--- config.mk ---
export PLATFORM = asap7
export DESIGN_NAME = fetch_unit
export DESIGN_NICKNAME = d
export VERILOG_FILES = /design/src/rtl/fetch_unit.sv
export SDC_FILE = /design/constraint.sdc
export NUM_CORES = 1
export LEC_CHECK = 0
export ABC_AREA = 1
export BUFFER_PORTS_ARGS = -buffer_cell BUFx2_ASAP7_75t_R
export CELL_PAD_IN_SITES_DETAIL_PLACEMENT = 0
export CELL_PAD_IN_SITES_GLOBAL_PLACEMENT = 2
export CORE_MARGIN = 1.2
export CORE_UTILIZATION = 30
export CORNER = TC
export CTS_CLUSTER_DIAMETER = 8
export DETAILED_ROUTE_END_ITERATION = 16
export GPL_ROUTABILITY_DRIVEN = 0
export HOLD_SLACK_MARGIN = 15.0
export PLACE_DENSITY = 0.74
export SLEW_MARGIN = 30
export SYNTH_ARGS = -nofsm -noshare
export SYNTH_HDL_FRONTEND = slang
export SYNTH_SLANG_ARGS = --single-unit
--- constraint.sdc ---
# times in ps, capacitances in fF
create_clock -name clock -period 550 [get_ports clock]
set_clock_uncertainty 20 [all_clocks]
set_input_delay 0 -clock clock [delete_from_list [all_inputs] [get_ports clock]]
set_output_delay 0 -clock clock [all_outputs]
set_load 0.5 [all_outputs]
--- src/rtl/fetch_unit.sv ---
// Instruction fetch stage: in-order word reads to a variable-latency memory,
// buffered in a prefetch FIFO, flushed and restarted on a control-flow redirect.
module fetch_unit #(
    parameter int unsigned DEPTH    = 4,
    parameter logic [31:0] RESET_PC = 32'h0
) (
    input  logic        clock,
    input  logic        reset,
    output logic        mem_req_valid_o,
    output logic [31:0] mem_req_addr_o,
    input  logic        mem_req_ready_i,
    input  logic        mem_rsp_valid_i,
    input  logic [31:0] mem_rsp_data_i,
    input  logic        redirect_i,
    input  logic [31:0] redirect_pc_i,
    output logic        inst_valid_o,
    output logic [31:0] inst_o,
    output logic [31:0] inst_pc_o,
    input  logic        inst_ready_i
);

    localparam int unsigned PW = $clog2(DEPTH);
    localparam int unsigned CW = $clog2(DEPTH + 1);
    localparam logic [CW:0] DEPTH_C = (CW + 1)'(DEPTH);

    typedef logic [PW-1:0] ptr_t;
    typedef logic [CW-1:0] cnt_t;

    logic [31:0] fetch_pc;
    cnt_t        fifo_count;
    cnt_t        outstanding;
    cnt_t        discard;
    ptr_t        fifo_rd;
    ptr_t        fifo_wr;
    ptr_t        pcq_rd;
    ptr_t        pcq_wr;
    logic [31:0] fifo_data [DEPTH];
    logic [31:0] fifo_pc   [DEPTH];
    logic [31:0] pcq       [DEPTH];
    logic [CW:0] in_use;
    logic        issue;
    logic        rsp;
    logic        push;
    logic        pop;
    logic [1:0]  unused_pc_bits;

    assign unused_pc_bits = redirect_pc_i[1:0];

    // Credit check, handshake qualifiers and FIFO head presentation.
    always_comb begin
        in_use          = {1'b0, fifo_count} + {1'b0, outstanding};
        mem_req_valid_o = !reset && !redirect_i && (in_use < DEPTH_C);
        mem_req_addr_o  = fetch_pc;
        issue           = mem_req_valid_o && mem_req_ready_i;
        rsp             = mem_rsp_valid_i && (outstanding != '0);
        push            = rsp && (discard == '0) && !redirect_i;
        inst_valid_o    = (fifo_count != '0);
        pop             = inst_valid_o && inst_ready_i;
        inst_o          = inst_valid_o ? fifo_data[fifo_rd] : '0;
        inst_pc_o       = inst_valid_o ? fifo_pc[fifo_rd] : '0;
    end

    // Fetch address: redirect wins, otherwise advance on an accepted request.
    always_ff @(posedge clock or posedge reset) begin
        if (reset) begin
            fetch_pc <= RESET_PC;
        end else if (redirect_i) begin
            fetch_pc <= {redirect_pc_i[31:2], 2'b00};
        end else if (issue) begin
            fetch_pc <= fetch_pc + 32'd4;
        end
    end

    // In-flight bookkeeping; outstanding already includes responses owed to
    // earlier redirects, so on a new redirect everything still in flight is stale.
    always_ff @(posedge clock or posedge reset) begin
        if (reset) begin
            outstanding <= '0;
            discard     <= '0;
            pcq_rd      <= '0;
            pcq_wr      <= '0;
        end else begin
            outstanding <= outstanding + cnt_t'(issue) - cnt_t'(rsp);
            if (issue) begin
                pcq_wr <= pcq_wr + ptr_t'(1);
            end
            if (rsp) begin
                pcq_rd <= pcq_rd + ptr_t'(1);
            end
            if (redirect_i) begin
                discard <= outstanding - cnt_t'(rsp);
            end else if (rsp && (discard != '0)) begin
                discard <= discard - cnt_t'(1);
            end
        end
    end

    // Prefetch FIFO occupancy and pointers; a redirect empties it.
    always_ff @(posedge clock or posedge reset) begin
        if (reset) begin
            fifo_count <= '0;
            fifo_rd    <= '0;
            fifo_wr    <= '0;
        end else if (redirect_i) begin
            fifo_count <= '0;
            fifo_rd    <= '0;
            fifo_wr    <= '0;
        end else begin
            fifo_count <= fifo_count + cnt_t'(push) - cnt_t'(pop);
            if (push) begin
                fifo_wr <= fifo_wr + ptr_t'(1);
            end
            if (pop) begin
                fifo_rd <= fifo_rd + ptr_t'(1);
            end
        end
    end

    // Storage for request pcs and returned {instruction, pc} pairs.
    always_ff @(posedge clock) begin
        if (issue) begin
            pcq[pcq_wr] <= fetch_pc;
        end
        if (push) begin
            fifo_data[fifo_wr] <= mem_rsp_data_i;
            fifo_pc[fifo_wr]   <= pcq[pcq_rd];
        end
    end

    // The memory may only answer requests it was given.
    a_rsp_owed: assert property (
        @(posedge clock) disable iff (reset)
        mem_rsp_valid_i |-> (outstanding != '0));

    // Credits keep buffered plus in-flight words within the FIFO size.
    a_credit: assert property (
        @(posedge clock) disable iff (reset)
        in_use <= DEPTH_C);

endmodule
==> results of run 1 <==
[flip-flops by register name, indices dropped and copies added, names as in the netlist]
name	flops
pcq_wr	2
fifo_wr	2
fifo_rd	2
outstanding	3
discard	3
pcq_rd	2
fifo_data	128
mem_req_addr_o	30
fifo_pc	120
pcq	120
fifo_count	3
[area by class of cell]
cell class | instances | share of cell area
inverters | 58 | 0.00805
clock inverters | 14 | 0.00758
multi-input cells | 1447 | 0.395
clock buffers | 48 | 0.0391
tie cells | 51 | 0.00652
flip-flops and latches | 415 | 0.366
repair buffers | 701 | 0.154
well taps | 281 | 0.0239
[worst max-delay path, cell delays in order (launching register included)]
cell                     delay, ps
DFFASRHQNx1_ASAP7_75t_R         79
OR2x2_ASAP7_75t_R               32
AO21x1_ASAP7_75t_R              15
AND3x1_ASAP7_75t_R              49
NAND2x2_ASAP7_75t_R             32
BUFx3_ASAP7_75t_R               41
NAND2x2_ASAP7_75t_R             62
INVx3_ASAP7_75t_R               50
AOI22x1_ASAP7_75t_R             26
BUFx2_ASAP7_75t_R               25
NAND2x1_ASAP7_75t_R              9
BUFx2_ASAP7_75t_R               18
[per-stage QoR]
stage               utilization  total power, mW
floorplan                     -             2.84
global placement          0.313             3.13
detailed placement        0.315             3.17
CTS                       0.372             4.16
global route              0.372             4.29
finish                    0.372             4.13
[worst paths after layout]
kind                                                   to  cells after the start
max                        mem_req_addr_o[17]$_DFFE_PP0P_                     11
min                               fifo_count[1]$_DFF_PP0_                      7
max reg2reg                mem_req_addr_o[17]$_DFFE_PP0P_                     11
min reg2reg                        discard[2]$_DFFE_PP0P_                      1
max in group asynchronous  mem_req_addr_o[21]$_DFFE_PP0P_                      8
min in group asynchronous   mem_req_addr_o[2]$_DFFE_PP0P_                      8
[layer usage]
layer,vias up,GRT usage,part of all wire
M1,8245,-,-
M2,11500,0.178,0.42
M3,884,0.154,0.49
M4,118,0.0169,0.072
M5,0,0.0105,0.017
M6,0,0,0
M7,-,0,0
[timing repair]
item / in CTS / in global routing
hold buffers: 502 / 7
hold endpoints to repair: 264 / 7
gates resized for setup: 0 / 0
[synthesized netlist by cell type]
library cell,number
TIELOx1_ASAP7_75t_R,1
AO21x1_ASAP7_75t_R,697
BUFx2_ASAP7_75t_R,122
AND3x4_ASAP7_75t_R,1
OA211x2_ASAP7_75t_R,1
BUFx3_ASAP7_75t_R,58
OA21x2_ASAP7_75t_R,68
TIEHIx1_ASAP7_75t_R,1
OR2x2_ASAP7_75t_R,2
BUFx12f_ASAP7_75t_R,1
INVx2_ASAP7_75t_R,5
NOR2x1_ASAP7_75t_R,292
XOR2x2_ASAP7_75t_R,14
NOR2x2_ASAP7_75t_R,1
AOI22x1_ASAP7_75t_R,14
AND2x2_ASAP7_75t_R,16
INVx4_ASAP7_75t_R,1
OR3x1_ASAP7_75t_R,20
NAND3x1_ASAP7_75t_R,4
INVx1_ASAP7_75t_R,51
AO32x1_ASAP7_75t_R,1
AND4x1_ASAP7_75t_R,1
AOI21x1_ASAP7_75t_R,64
BUFx4f_ASAP7_75t_R,2
AO22x1_ASAP7_75t_R,2
NAND3x2_ASAP7_75t_R,1
INVx3_ASAP7_75t_R,1
DFFHQNx1_ASAP7_75t_R,368
BUFx6f_ASAP7_75t_R,9
NOR3x1_ASAP7_75t_R,3
NAND2x1_ASAP7_75t_R,140
AND3x1_ASAP7_75t_R,15
OAI21x1_ASAP7_75t_R,83
DFFASRHQNx1_ASAP7_75t_R,47
OR4x1_ASAP7_75t_R,2
FAx1_ASAP7_75t_R,2
NAND2x2_ASAP7_75t_R,3
[logic make-up after synthesis]
group	synth area share
and+or+nand+nor	0.161
DFF	0.449
AOI/OAI and AO/OA	0.314
buffers and inverters	0.0662
other	0.000314
xor gates and xnor gates	0.00805
adders and majority gates	0.00146
[power by group]
part | internal, mW | leakage, nW | switching (mW)
logic | 0.855 | 176 | 0.816
registers | 1.36 | 89.1 | 0.196
clock network | 0.529 | 22.9 | 0.381
==> qor.txt, run 1 <==
STA
--------------------------------------------------------------------------------
Worst-case hold slack                                                    19.6 ps
Crit path time final                                                      476 ps
Transition time at the pin with the least slew margin                     195 ps
Worst setup margin                                                       73.7 ps
Final worst path period share                                              0.866
Final setup TNS                                                             0 ps
RSZ-0062 raised after global routing                                       false
Headroom to the max-slew limit                                             0.392
Hold violation total from the final report                                     0
Maximum frequency from static timing analysis                           2100 MHz
Max Transition Viols Final                                                     0
Setup violation total in the final timing report                               0

ROUTING
--------------------------------------------------------------------------------
DR WL/cell                                                               2.24 um
Drt initial violations                                                       346
WL M4                                                                     485 um
Final routed wirelength across all metal layers                          6760 um
Number of detailed-routing iterations run before antenna repair                4
M2 layer wirelength in the final routing                                 2860 um
Post-route DRC                                                                 0
ANT nets after route                                                           0
M3 routed wirelength                                                     3300 um
Detail-routed via count per cell                                            6.88
Via count of the routed design                                             20800

FINAL LAYOUT
--------------------------------------------------------------------------------
Leading cell types in the layout, fill and taps excluded            AO21x1_ASAP7_75t_R (697), BUFx2_ASAP7_75t_R (670), DFFHQNx1_ASAP7_75t_R (368), NOR2x1_ASAP7_75t_R (292), NAND2x1_ASAP7_75t_R (140)
Number of non-filler instances in the completed layout                      3015
Area of the multi-input gates                                            135 um2
Sequential cell area                                                     125 um2
Fill cell count                                                             4445
Layout-stage area growth over the synthesis result                         22.7%
Diodes inserted                                                                0
Net count of the finished layout                                            2780
Leading cell type in the layout, fill and taps excluded             AO21x1_ASAP7_75t_R
Fraction of final layout cells with drive strength greater than 1          0.322
Final std cell area, no fill                                             342 um2

YOSYS
--------------------------------------------------------------------------------
Share of synthesized area occupied by flip-flops and latches               0.449
Largest cells by area after synthesis                               DFFHQNx1_ASAP7_75t_R (38%), AO21x1_ASAP7_75t_R (22%), NOR2x1_ASAP7_75t_R (9.2%), DFFASRHQNx1_ASAP7_75t_R (6.4%), NAND2x1_ASAP7_75t_R (4.4%)
Library cell with the largest summed area after synthesis           DFFHQNx1_ASAP7_75t_R
Cell area after synthesis                                                279 um2
Number of distinct library cells after synthesis                              37
Area share of the largest cell type after synthesis                        0.385
Synthesis Warnings                                                             1
Syn Inst Count                                                              2114
Average cell area after synthesis                                      0.132 um2
Register bit total from synthesis                                            415

CLOCK TREE
--------------------------------------------------------------------------------
Buffers inserted during post-CTS setup optimization                            0
Clk pin slew, worst setup/hold paths                                       15 ps
Buffer levels on the longest clock path                                        3
CTS sink count                                                               415
Number of H-tree levels                                                        2
Clock insertion delay at the later pin of the skew report                  91 ps
Total clock buffers created by CTS                                            34
Clock tree from TritonCTS                                                   done
Clock Root Buffer                                                   BUFx8_ASAP7_75t_R

GLOBAL ROUTE
--------------------------------------------------------------------------------
Via count of the first global-routing pass                                 19600
Largest net degree at the start of global routing                            127
Wire length of the first global-routing pass                            10400 um
Gr ovfl total                                                                  0
Global routing usage summed across all routing layers                     0.0742

FLOORPLANNING
--------------------------------------------------------------------------------
# IOs                                                                        168
Initial core utilization                                                   0.303
Count of standard-cell rows                                                  112
Chip Width                                                               32.9 um
Vertical die dimension                                                   32.9 um
Core outline area                                                        919 um2
Area of the die                                                         1080 um2

PLACED DESIGN
--------------------------------------------------------------------------------
Count of buffers inserted at the top-level ports                             161
Worst slack, placed                                                       111 ps
Post-Place Cells                                                            2444
Placement-stage cell area                                                289 um2
Half-perimeter wire length after detailed placement                      3960 um

RUN
--------------------------------------------------------------------------------
Max Cap Violations                                                             0

SETUP PATH
--------------------------------------------------------------------------------
CP max FO                                                                     18
Launch instance of the worst register-to-register path              outstanding[0]$_DFF_PP0_
Crit Path Class                                                       reg -> reg
Crit. End Element                                                       register
Worst R2R Setup Slack                                                      74 ps
Endpoint required time on the critical path                               610 ps
Launch point of the critical path                                   outstanding[0]$_DFF_PP0_
Data arrival time at the worst-slack endpoint                             537 ps
Startpoint type of the worst setup path                                 register

POWER
--------------------------------------------------------------------------------
Power Density                                                       12100 nW/um2
Maximum VDD drop                                                         4.92 mV
Reported leakage power                                                    288 nW

OUTCOME
--------------------------------------------------------------------------------
Outcome                                                             finished, final reports clean

MIN PATH
--------------------------------------------------------------------------------
Startpoint of the tightest hold check path                            redirect_i
Class of the tightest hold or removal check                            in -> reg

Power figures use the tool's default switching activity.
==> run 2, diff against run 1 <==
--- a/config.mk
+++ b/config.mk
@@ -5,7 +5,6 @@
 export SDC_FILE = /design/constraint.sdc
 export NUM_CORES = 1
 export LEC_CHECK = 0
-export ABC_AREA = 1
 export BUFFER_PORTS_ARGS = -buffer_cell BUFx2_ASAP7_75t_R
 export CELL_PAD_IN_SITES_DETAIL_PLACEMENT = 0
 export CELL_PAD_IN_SITES_GLOBAL_PLACEMENT = 2
==> run 2 against run 1 <==
Sequential share of layout area is 1.3 points lower; total power rose by 3.2%; core utilization grew 0.53 points; highest routed layer unchanged; critical endpoint is now fifo_data[3][23]$_DFFE_PP_; first-iteration DRC count grew 0.58%; combinational power grew 8%; non-clock buffer count rose by 35.
==> qor.txt, run 2 <==
SETUP PATH
--------------------------------------------------------------------------------
Data arrival time at the worst-slack endpoint                             517 ps   -20 ps
Largest delay contributor family on the critical path               simple AND/OR/NAND/NOR gates
Critical Path Slowest Stage Cell                                    DFFASRHQNx1_ASAP7_75t_R
Crit Path Class                                                       reg -> reg
Crit. End Element                                                       register
Startpoint type of the worst setup path                                 register
Combined buffer and inverter count along the critical path                     2   -2
Cells traversed along the worst timing path                         AND3x2 > OR5x1 > OR3x2 > BUFx6f > AND2x2 > AO21x1 > BUFx2
Worst path max stage delay                                                 89 ps   +11 ps
Endpoint required time on the critical path                               623 ps   +13 ps
CP max FO                                                                     28   +10

ROUTING
--------------------------------------------------------------------------------
WL M4                                                                     528 um   +8.9%
DR WL/cell                                                               2.09 um   -6.6%
ANT nets after route                                                           0   unchanged
M3 routed wirelength                                                     3140 um   -4.7%
Number of detailed-routing iterations run before antenna repair                4   unchanged
Detail-routed via count per cell                                            6.77   -1.7%
Post-route DRC                                                                 0   unchanged
Final routed wirelength across all metal layers                          6620 um   -2.1%
Drt initial violations                                                       348   +0.58%
Via count of the routed design                                             21400   +3.0%
M2 layer wirelength in the final routing                                 2840 um   -0.77%

STA
--------------------------------------------------------------------------------
RSZ-0062 raised after global routing                                       false
Headroom to the max-slew limit                                             0.346   -0.0458
Final setup TNS                                                             0 ps   unchanged
Crit path time final                                                      444 ps   -32.3 ps
Transition time at the pin with the least slew margin                     209 ps   +14.7 ps
Maximum frequency from static timing analysis                           2250 MHz   +7.3%
Max Transition Viols Final                                                     0   unchanged
Hold violation total from the final report                                     0   unchanged
Final worst path period share                                              0.807   -0.0587
Setup violation total in the final timing report                               0   unchanged

FLOORPLANNING
--------------------------------------------------------------------------------
# IOs                                                                        168   unchanged
Vertical die dimension                                                   33.3 um   +1.3%
Area of the die                                                         1110 um2   +2.7%
Core outline area                                                        941 um2   +2.3%
Initial core utilization                                                   0.305   +0.00160
Chip Width                                                               33.3 um   +1.3%
Count of standard-cell rows                                                  113   +0.89%

FINAL LAYOUT
--------------------------------------------------------------------------------
Leading cell type in the layout, fill and taps excluded             BUFx2_ASAP7_75t_R
Sequential cell area                                                     125 um2   unchanged
Net count of the finished layout                                            2926   +5.3%
Largest register FFs                                                         128   unchanged
Final std cell area, no fill                                             355 um2   +3.8%
Layout-stage area growth over the synthesis result                         23.8%
Diodes inserted                                                                0   unchanged
Fill cell count                                                             4401   -0.99%
Area of the multi-input gates                                            138 um2   +2.3%
Leading cell types in the layout, fill and taps excluded            BUFx2_ASAP7_75t_R (705), NAND2x1_ASAP7_75t_R (404), DFFHQNx1_ASAP7_75t_R (368), OA21x2_ASAP7_75t_R (339), INVx1_ASAP7_75t_R (202)
Largest registers in the final layout                               fifo_data (128), fifo_pc (120), pcq (120)
Register bank with the most flops                                      fifo_data
Fraction of final layout cells with drive strength greater than 1          0.501   +0.179

YOSYS
--------------------------------------------------------------------------------
Syn Inst Count                                                              2207   +4.4%
Top-count cell post-synth                                           NAND2x1_ASAP7_75t_R
Number of distinct library cells after synthesis                              41   +11%
Largest cells by area after synthesis                               DFFHQNx1_ASAP7_75t_R (37%), NAND2x1_ASAP7_75t_R (12%), OA21x2_ASAP7_75t_R (12%), OA211x2_ASAP7_75t_R (6.4%), DFFASRHQNx1_ASAP7_75t_R (6.2%)
Library cell with the largest summed area after synthesis           DFFHQNx1_ASAP7_75t_R
Ys flop type                                                        DFFHQNx1_ASAP7_75t_R
Synthesis Warnings                                                             1   unchanged
Register bit total from synthesis                                            415   unchanged
Most used standard cells in the synthesized netlist                 NAND2x1_ASAP7_75t_R (404), DFFHQNx1_ASAP7_75t_R (368), OA21x2_ASAP7_75t_R (339)
Cell area after synthesis                                                287 um2   +2.9%
Share of synthesized area occupied by flip-flops and latches               0.436   -0.0125
Area share of the largest cell type after synthesis                        0.374   -0.0107
Fraction of registers with async set/reset                                 0.113   unchanged
Average cell area after synthesis                                      0.130 um2   -1.5%

CLOCK TREE
--------------------------------------------------------------------------------
Total clock buffers created by CTS                                            31   -8.8%
Buffer levels on the longest clock path                                        3   unchanged
Number of H-tree levels                                                        1   -1
Clk pin slew, worst setup/hold paths                                       16 ps   about the same
Clock tree from TritonCTS                                                   done
Clock Root Buffer                                                   BUFx8_ASAP7_75t_R
Buffers inserted during post-CTS setup optimization                            0   unchanged
Clock insertion delay at the later pin of the skew report                 102 ps   +11 ps
CTS sink count                                                               415   unchanged

PLACED DESIGN
--------------------------------------------------------------------------------
Half-perimeter wire length after detailed placement                      3860 um   -2.6%
Count of buffers inserted at the top-level ports                             161   unchanged
Placement-stage cell area                                                298 um2   +3.1%

POWER
--------------------------------------------------------------------------------
Power Density                                                       12000 nW/um2   -0.51%
Maximum VDD drop                                                         4.82 mV   -2.1%
Reported leakage power                                                    315 nW   +9.5%

OUTCOME
--------------------------------------------------------------------------------
Outcome                                                             finished, final reports clean

RUN
--------------------------------------------------------------------------------
Max Cap Violations                                                             0   unchanged

MIN PATH
--------------------------------------------------------------------------------
Class of the tightest hold or removal check                            in -> reg

GLOBAL ROUTE
--------------------------------------------------------------------------------
Wire length of the first global-routing pass                            10200 um   -1.9%
Global routing usage summed across all routing layers                     0.0697   -0.00449
Via count of the first global-routing pass                                 19700   +0.24%
Largest net degree at the start of global routing                            169   +33%
Gr ovfl total                                                                  0   unchanged

-- run 2: final cells by class --
| cell class | count | share of cell area |
|---|---|---|
| timing repair buffer | 736 | 0.158 |
| clock buffer | 36 | 0.0293 |
| inverter | 205 | 0.0254 |
| tap | 283 | 0.0232 |
| multi-input combinational | 1414 | 0.389 |
| sequential | 415 | 0.352 |
| clock inverter | 21 | 0.0162 |
| tie | 51 | 0.00628 |
-- run 2: worst paths after layout --
| path | start | cells past startpoint | endpoint | slack [ps] |
|---|---|---|---|---|
| max in group asynchronous | reset | 12 | mem_req_addr_o[4]$_DFFE_PP0P_ | 388 |
| setup / recovery | outstanding[1]$_DFF_PP0_ | 7 | fifo_data[3][23]$_DFFE_PP_ | 106 |
| min in group asynchronous | reset | 10 | mem_req_addr_o[28]$_DFFE_PP0P_ | 28 |
| setup reg to reg | outstanding[1]$_DFF_PP0_ | 7 | fifo_data[3][23]$_DFFE_PP_ | 106 |
| hold / removal | redirect_pc_i[15] | 9 | mem_req_addr_o[15]$_DFFE_PP0P_ | 20 |
| hold reg to reg | pcq[1][9]$_DFFE_PP_ | 2 | pcq[1][9]$_DFFE_PP_ | 44 |
-- run 2: cell families after synthesis --
group           Yosys count  share of synthesized area
buf+inv                 376                     0.0813
fa+ha+maj                 3                    0.00188
other cells               2                   0.000305
compound gates          722                      0.262
xor+xnor                 18                     0.0101
simple gates            671                      0.208
flops                   415                      0.436
-- run 2: worst min-delay path: cells and delay by family --
family / cells / cell delay (ps)
buf+inv: 7 / 120
compound gates: 2 / 36
-- run 2: layer usage --
metal  GRT usage  vias to the layer above  part of all wire
M7             0                        -                 0
M6             0                        0                 0
M5       0.00775                        0             0.016
M4        0.0167                      105             0.080
M3         0.142                      917              0.47
M2         0.171                    11800              0.43
M1             -                     8543                 -
-- run 2: where the power goes --
part           switching [mW]  total [mW]  internal [mW]
logic                   0.767        1.80           1.03
clock network           0.403       0.841          0.437
registers               0.229        1.63           1.40
total                    1.40        4.27           2.87
-- run 2: repair_timing --
action                    4_1_cts  5_1_grt
hold endpoints to repair      229       15
resized for setup               0        0
hold buffers                  526       16
-- run 2: stage by stage --
stage / setup WS [ps] / util / total power [mW] / hold slack (ps) / cells
3_3_place_gp: 135 / 0.316 / 3.34 / 10.2 / 2556
3_5_place_dp: 133 / 0.317 / 3.36 / 10.4 / 2558
4_1_cts: 108 / 0.375 / 4.29 / -24.0 / 3141
6_report: 106 / 0.378 / 4.27 / 19.5 / 3161
2_1_floorplan: 173 / - / 3.03 / -11.8 / 2256
5_1_grt: 85.7 / 0.378 / 4.43 / 16.2 / 3161
==> run 3, diff against run 2 <==
==> constraint.sdc (replaced) <==
# times in ps, capacitances in fF
create_clock -name clock -period 465 [get_ports clock]
set_clock_uncertainty 20 [all_clocks]
set_input_delay 0 -clock clock [delete_from_list [all_inputs] [get_ports clock]]
set_output_delay 0 -clock clock [all_outputs]
set_load 0.5 [all_outputs]
==> run 3 against run 2 <==
Sequential share of layout area up 0.34 points; count of clock-buffer cells in the layout grew 10; first-iteration DRC count decreased by 20%; non-clock buffer count fell by 40; final area shrank 0.94%; sequential power grew 18%; core utilization decreased by 0.36 points; total power is 19% higher; critical path depth decreased by 2; largest cell class unchanged; highest routed layer unchanged.
==> qor.txt, run 3 (synthesis gave the netlist of run 2 again) <==
FLOORPLANNING
--------------------------------------------------------------------------------
Vertical die dimension                                                   33.3 um   unchanged
Chip Width                                                               33.3 um   unchanged
Area of the die                                                         1110 um2   unchanged
# IOs                                                                        168   unchanged
Count of standard-cell rows                                                  113   unchanged
Initial core utilization                                                   0.305   unchanged
Core outline area                                                        941 um2   unchanged

ROUTING
--------------------------------------------------------------------------------
DR WL/cell                                                               2.10 um   +0.36%
Number of detailed-routing iterations run before antenna repair                4   unchanged
Detail-routed via count per cell                                            6.78   +0.19%
M2 layer wirelength in the final routing                                 2860 um   +0.77%
Via count of the routed design                                             21200   -0.95%
Post-route DRC                                                                 0   unchanged
ANT nets after route                                                           0   unchanged
Drt initial violations                                                       280   -20%
Final routed wirelength across all metal layers                          6570 um   -0.79%
WL M4                                                                     508 um   -3.8%
M3 routed wirelength                                                     3070 um   -2.3%

SETUP PATH
--------------------------------------------------------------------------------
Crit Path Class                                                       reg -> out
CP max FO                                                                     84   +200%
Launch point of the critical path                                   fifo_rd[0]$_DFFE_PP0P_
Crit path capture                                                     inst_o[24]
Launch instance of the worst register-to-register path              outstanding[2]$_DFF_PP0_
Endpoint required time on the critical path                               445 ps   -178 ps
R2r endpoint                                                        fifo_data[3][14]$_DFFE_PP_
Crit. End Element                                                   primary output
Worst Reg2Reg Path Length in Cells                                             7   unchanged
Worst R2R Setup Slack                                                      62 ps   -44 ps
Startpoint type of the worst setup path                                 register
Data arrival time at the worst-slack endpoint                             416 ps   -101 ps

GLOBAL ROUTE
--------------------------------------------------------------------------------
Wire length of the first global-routing pass                            10300 um   +0.49%
Largest net degree at the start of global routing                             85   -50%
Gr ovfl total                                                                  0   unchanged
Global routing usage summed across all routing layers                     0.0700   +0.000275
Via count of the first global-routing pass                                 19800   +0.63%

STA
--------------------------------------------------------------------------------
Hold violation total from the final report                                     0   unchanged
Transition time at the pin with the least slew margin                     241 ps   +31.4 ps
Setup violation total in the final timing report                               0   unchanged
Final worst path period share                                              0.938
Final setup TNS                                                             0 ps   unchanged
Maximum frequency from static timing analysis                           2290 MHz
Headroom to the max-slew limit                                             0.248   -0.0981
Crit path time final                                                      436 ps
RSZ-0062 raised after global routing                                       false
Max Transition Viols Final                                                     0   unchanged

RUN
--------------------------------------------------------------------------------
Max Cap Violations                                                             0   unchanged

FINAL LAYOUT
--------------------------------------------------------------------------------
Sequential cell area                                                     125 um2   unchanged
Fraction of final layout cells with drive strength greater than 1          0.495   -0.00632
Final core utilization                                                     0.374   -0.00356
Net count of the finished layout                                            2890   -1.2%
Leading cell type in the layout, fill and taps excluded             BUFx2_ASAP7_75t_R
Register bank with the most flops                                      fifo_data
Largest register FFs                                                         128   unchanged
Leading cell types in the layout, fill and taps excluded            BUFx2_ASAP7_75t_R (662), NAND2x1_ASAP7_75t_R (404), DFFHQNx1_ASAP7_75t_R (368), OA21x2_ASAP7_75t_R (339), INVx1_ASAP7_75t_R (202)
Fill cell count                                                             4436   +0.80%
Layout-stage area growth over the synthesis result                         22.7%
Area of the multi-input gates                                            138 um2   unchanged
Largest registers in the final layout                               fifo_data (128), fifo_pc (120), pcq (120)
Diodes inserted                                                                0   unchanged

CLOCK TREE
--------------------------------------------------------------------------------
CTS sink count                                                               415   unchanged
Total clock buffers created by CTS                                            35   +13%
Number of H-tree levels                                                        2   +1
Clock tree from TritonCTS                                                   done
Clock insertion delay at the later pin of the skew report                  94 ps   -8 ps
Clk pin slew, worst setup/hold paths                                       16 ps   about the same
Buffer levels on the longest clock path                                        3   unchanged
Clock Root Buffer                                                   BUFx8_ASAP7_75t_R
Resize count post-CTS                                                          0   unchanged

OUTCOME
--------------------------------------------------------------------------------
Outcome                                                             finished, final reports clean

PLACED DESIGN
--------------------------------------------------------------------------------
Count of buffers inserted at the top-level ports                             161   unchanged
Half-perimeter wire length after detailed placement                      3850 um   about the same

POWER
--------------------------------------------------------------------------------
Power Density                                                       14500 nW/um2   +20%
Reported leakage power                                                    313 nW   -0.75%
Maximum VDD drop                                                         5.04 mV   +4.6%

MIN PATH
--------------------------------------------------------------------------------
Startpoint of the tightest hold check path                          mem_rsp_data_i[19]
Class of the tightest hold or removal check                            in -> reg

==> run 3: cell count changes in the layout (fill, tap and decap cells not counted), sizes merged <==
cell / delta
BUF: -30
CKINVDC: -5
INV: -1
==> run 3: critical path: stages (launching register included) <==
cell                     delay, ps
DFFASRHQNx1_ASAP7_75t_R         83
BUFx10_ASAP7_75t_R              45
NAND2x1_ASAP7_75t_R             46
OA211x2_ASAP7_75t_R             34
OA21x2_ASAP7_75t_R              25
BUFx2_ASAP7_75t_R               19
==> run 3: timing repair <==
item,4_1_cts,5_1_grt
hold buffers,496,2
endpoints found under the setup margin,0,1
hold endpoints to repair,237,12
setup buffers,0,2
==> run 3: metrics by stage <==
stage,area (um2),worst slack [ps],hold slack (ps),instances,power (mW)
global route,352,24.6,18.2,3125,5.29
detailed placement,298,85.3,10.6,2562,3.97
CTS,351,51.1,15.1,3119,5.12
floorplan,289,88.0,-11.8,2256,3.58
finish,352,28.7,22.1,3125,5.09
global placement,298,85.2,10.4,2562,3.95
==> run 3: worst min path at each step <==
| stage | slack, ps | cells past startpoint | endpoint |
|---|---|---|---|
| 6_report | 22 | 8 | fifo_data[3][19]$_DFFE_PP_ |
| 5_1_grt | 18 | 8 | fifo_data[1][24]$_DFFE_PP_ |
| 4_1_cts | 15 | 8 | fifo_data[3][19]$_DFFE_PP_ |
| 3_5_place_dp | 11 | 2 | fifo_data[2][3]$_DFFE_PP_ |
| 3_3_place_gp | 10 | 2 | fifo_data[0][24]$_DFFE_PP_ |
| 2_1_floorplan | -12 | 1 | fifo_data[3][0]$_DFFE_PP_ |
==> run 3: metal layers <==
metal / share of wire / GRT usage / vias up
M4: 0.077 / 0.0173 / 121
M2: 0.44 / 0.172 / 11700
M6: 0 / 0 / 0
M7: 0 / 0 / -
M3: 0.47 / 0.140 / 917
M5: 0.019 / 0.0101 / 0
M1: - / - / 8471
==> run 3: cell type report <==
class / count / area share
Clock inverter: 15 / 0.0109
Timing Repair Buffer: 696 / 0.149
Tie cell: 51 / 0.00634
Inverter: 205 / 0.0256
Sequential cell: 415 / 0.356
Multi-Input combinational cell: 1414 / 0.393
Clock buffer: 46 / 0.0357
Tap cell: 283 / 0.0235
==> run 3: power breakdown <==
| part | total (mW) | switching [mW] | leakage, nW | internal, mW |
|---|---|---|---|---|
| clock network | 1.06 | 0.463 | 22.3 | 0.594 |
| registers | 1.92 | 0.265 | 89.8 | 1.66 |
| logic | 2.11 | 0.905 | 201 | 1.20 |
| total | 5.09 | 1.63 | 313 | 3.45 |
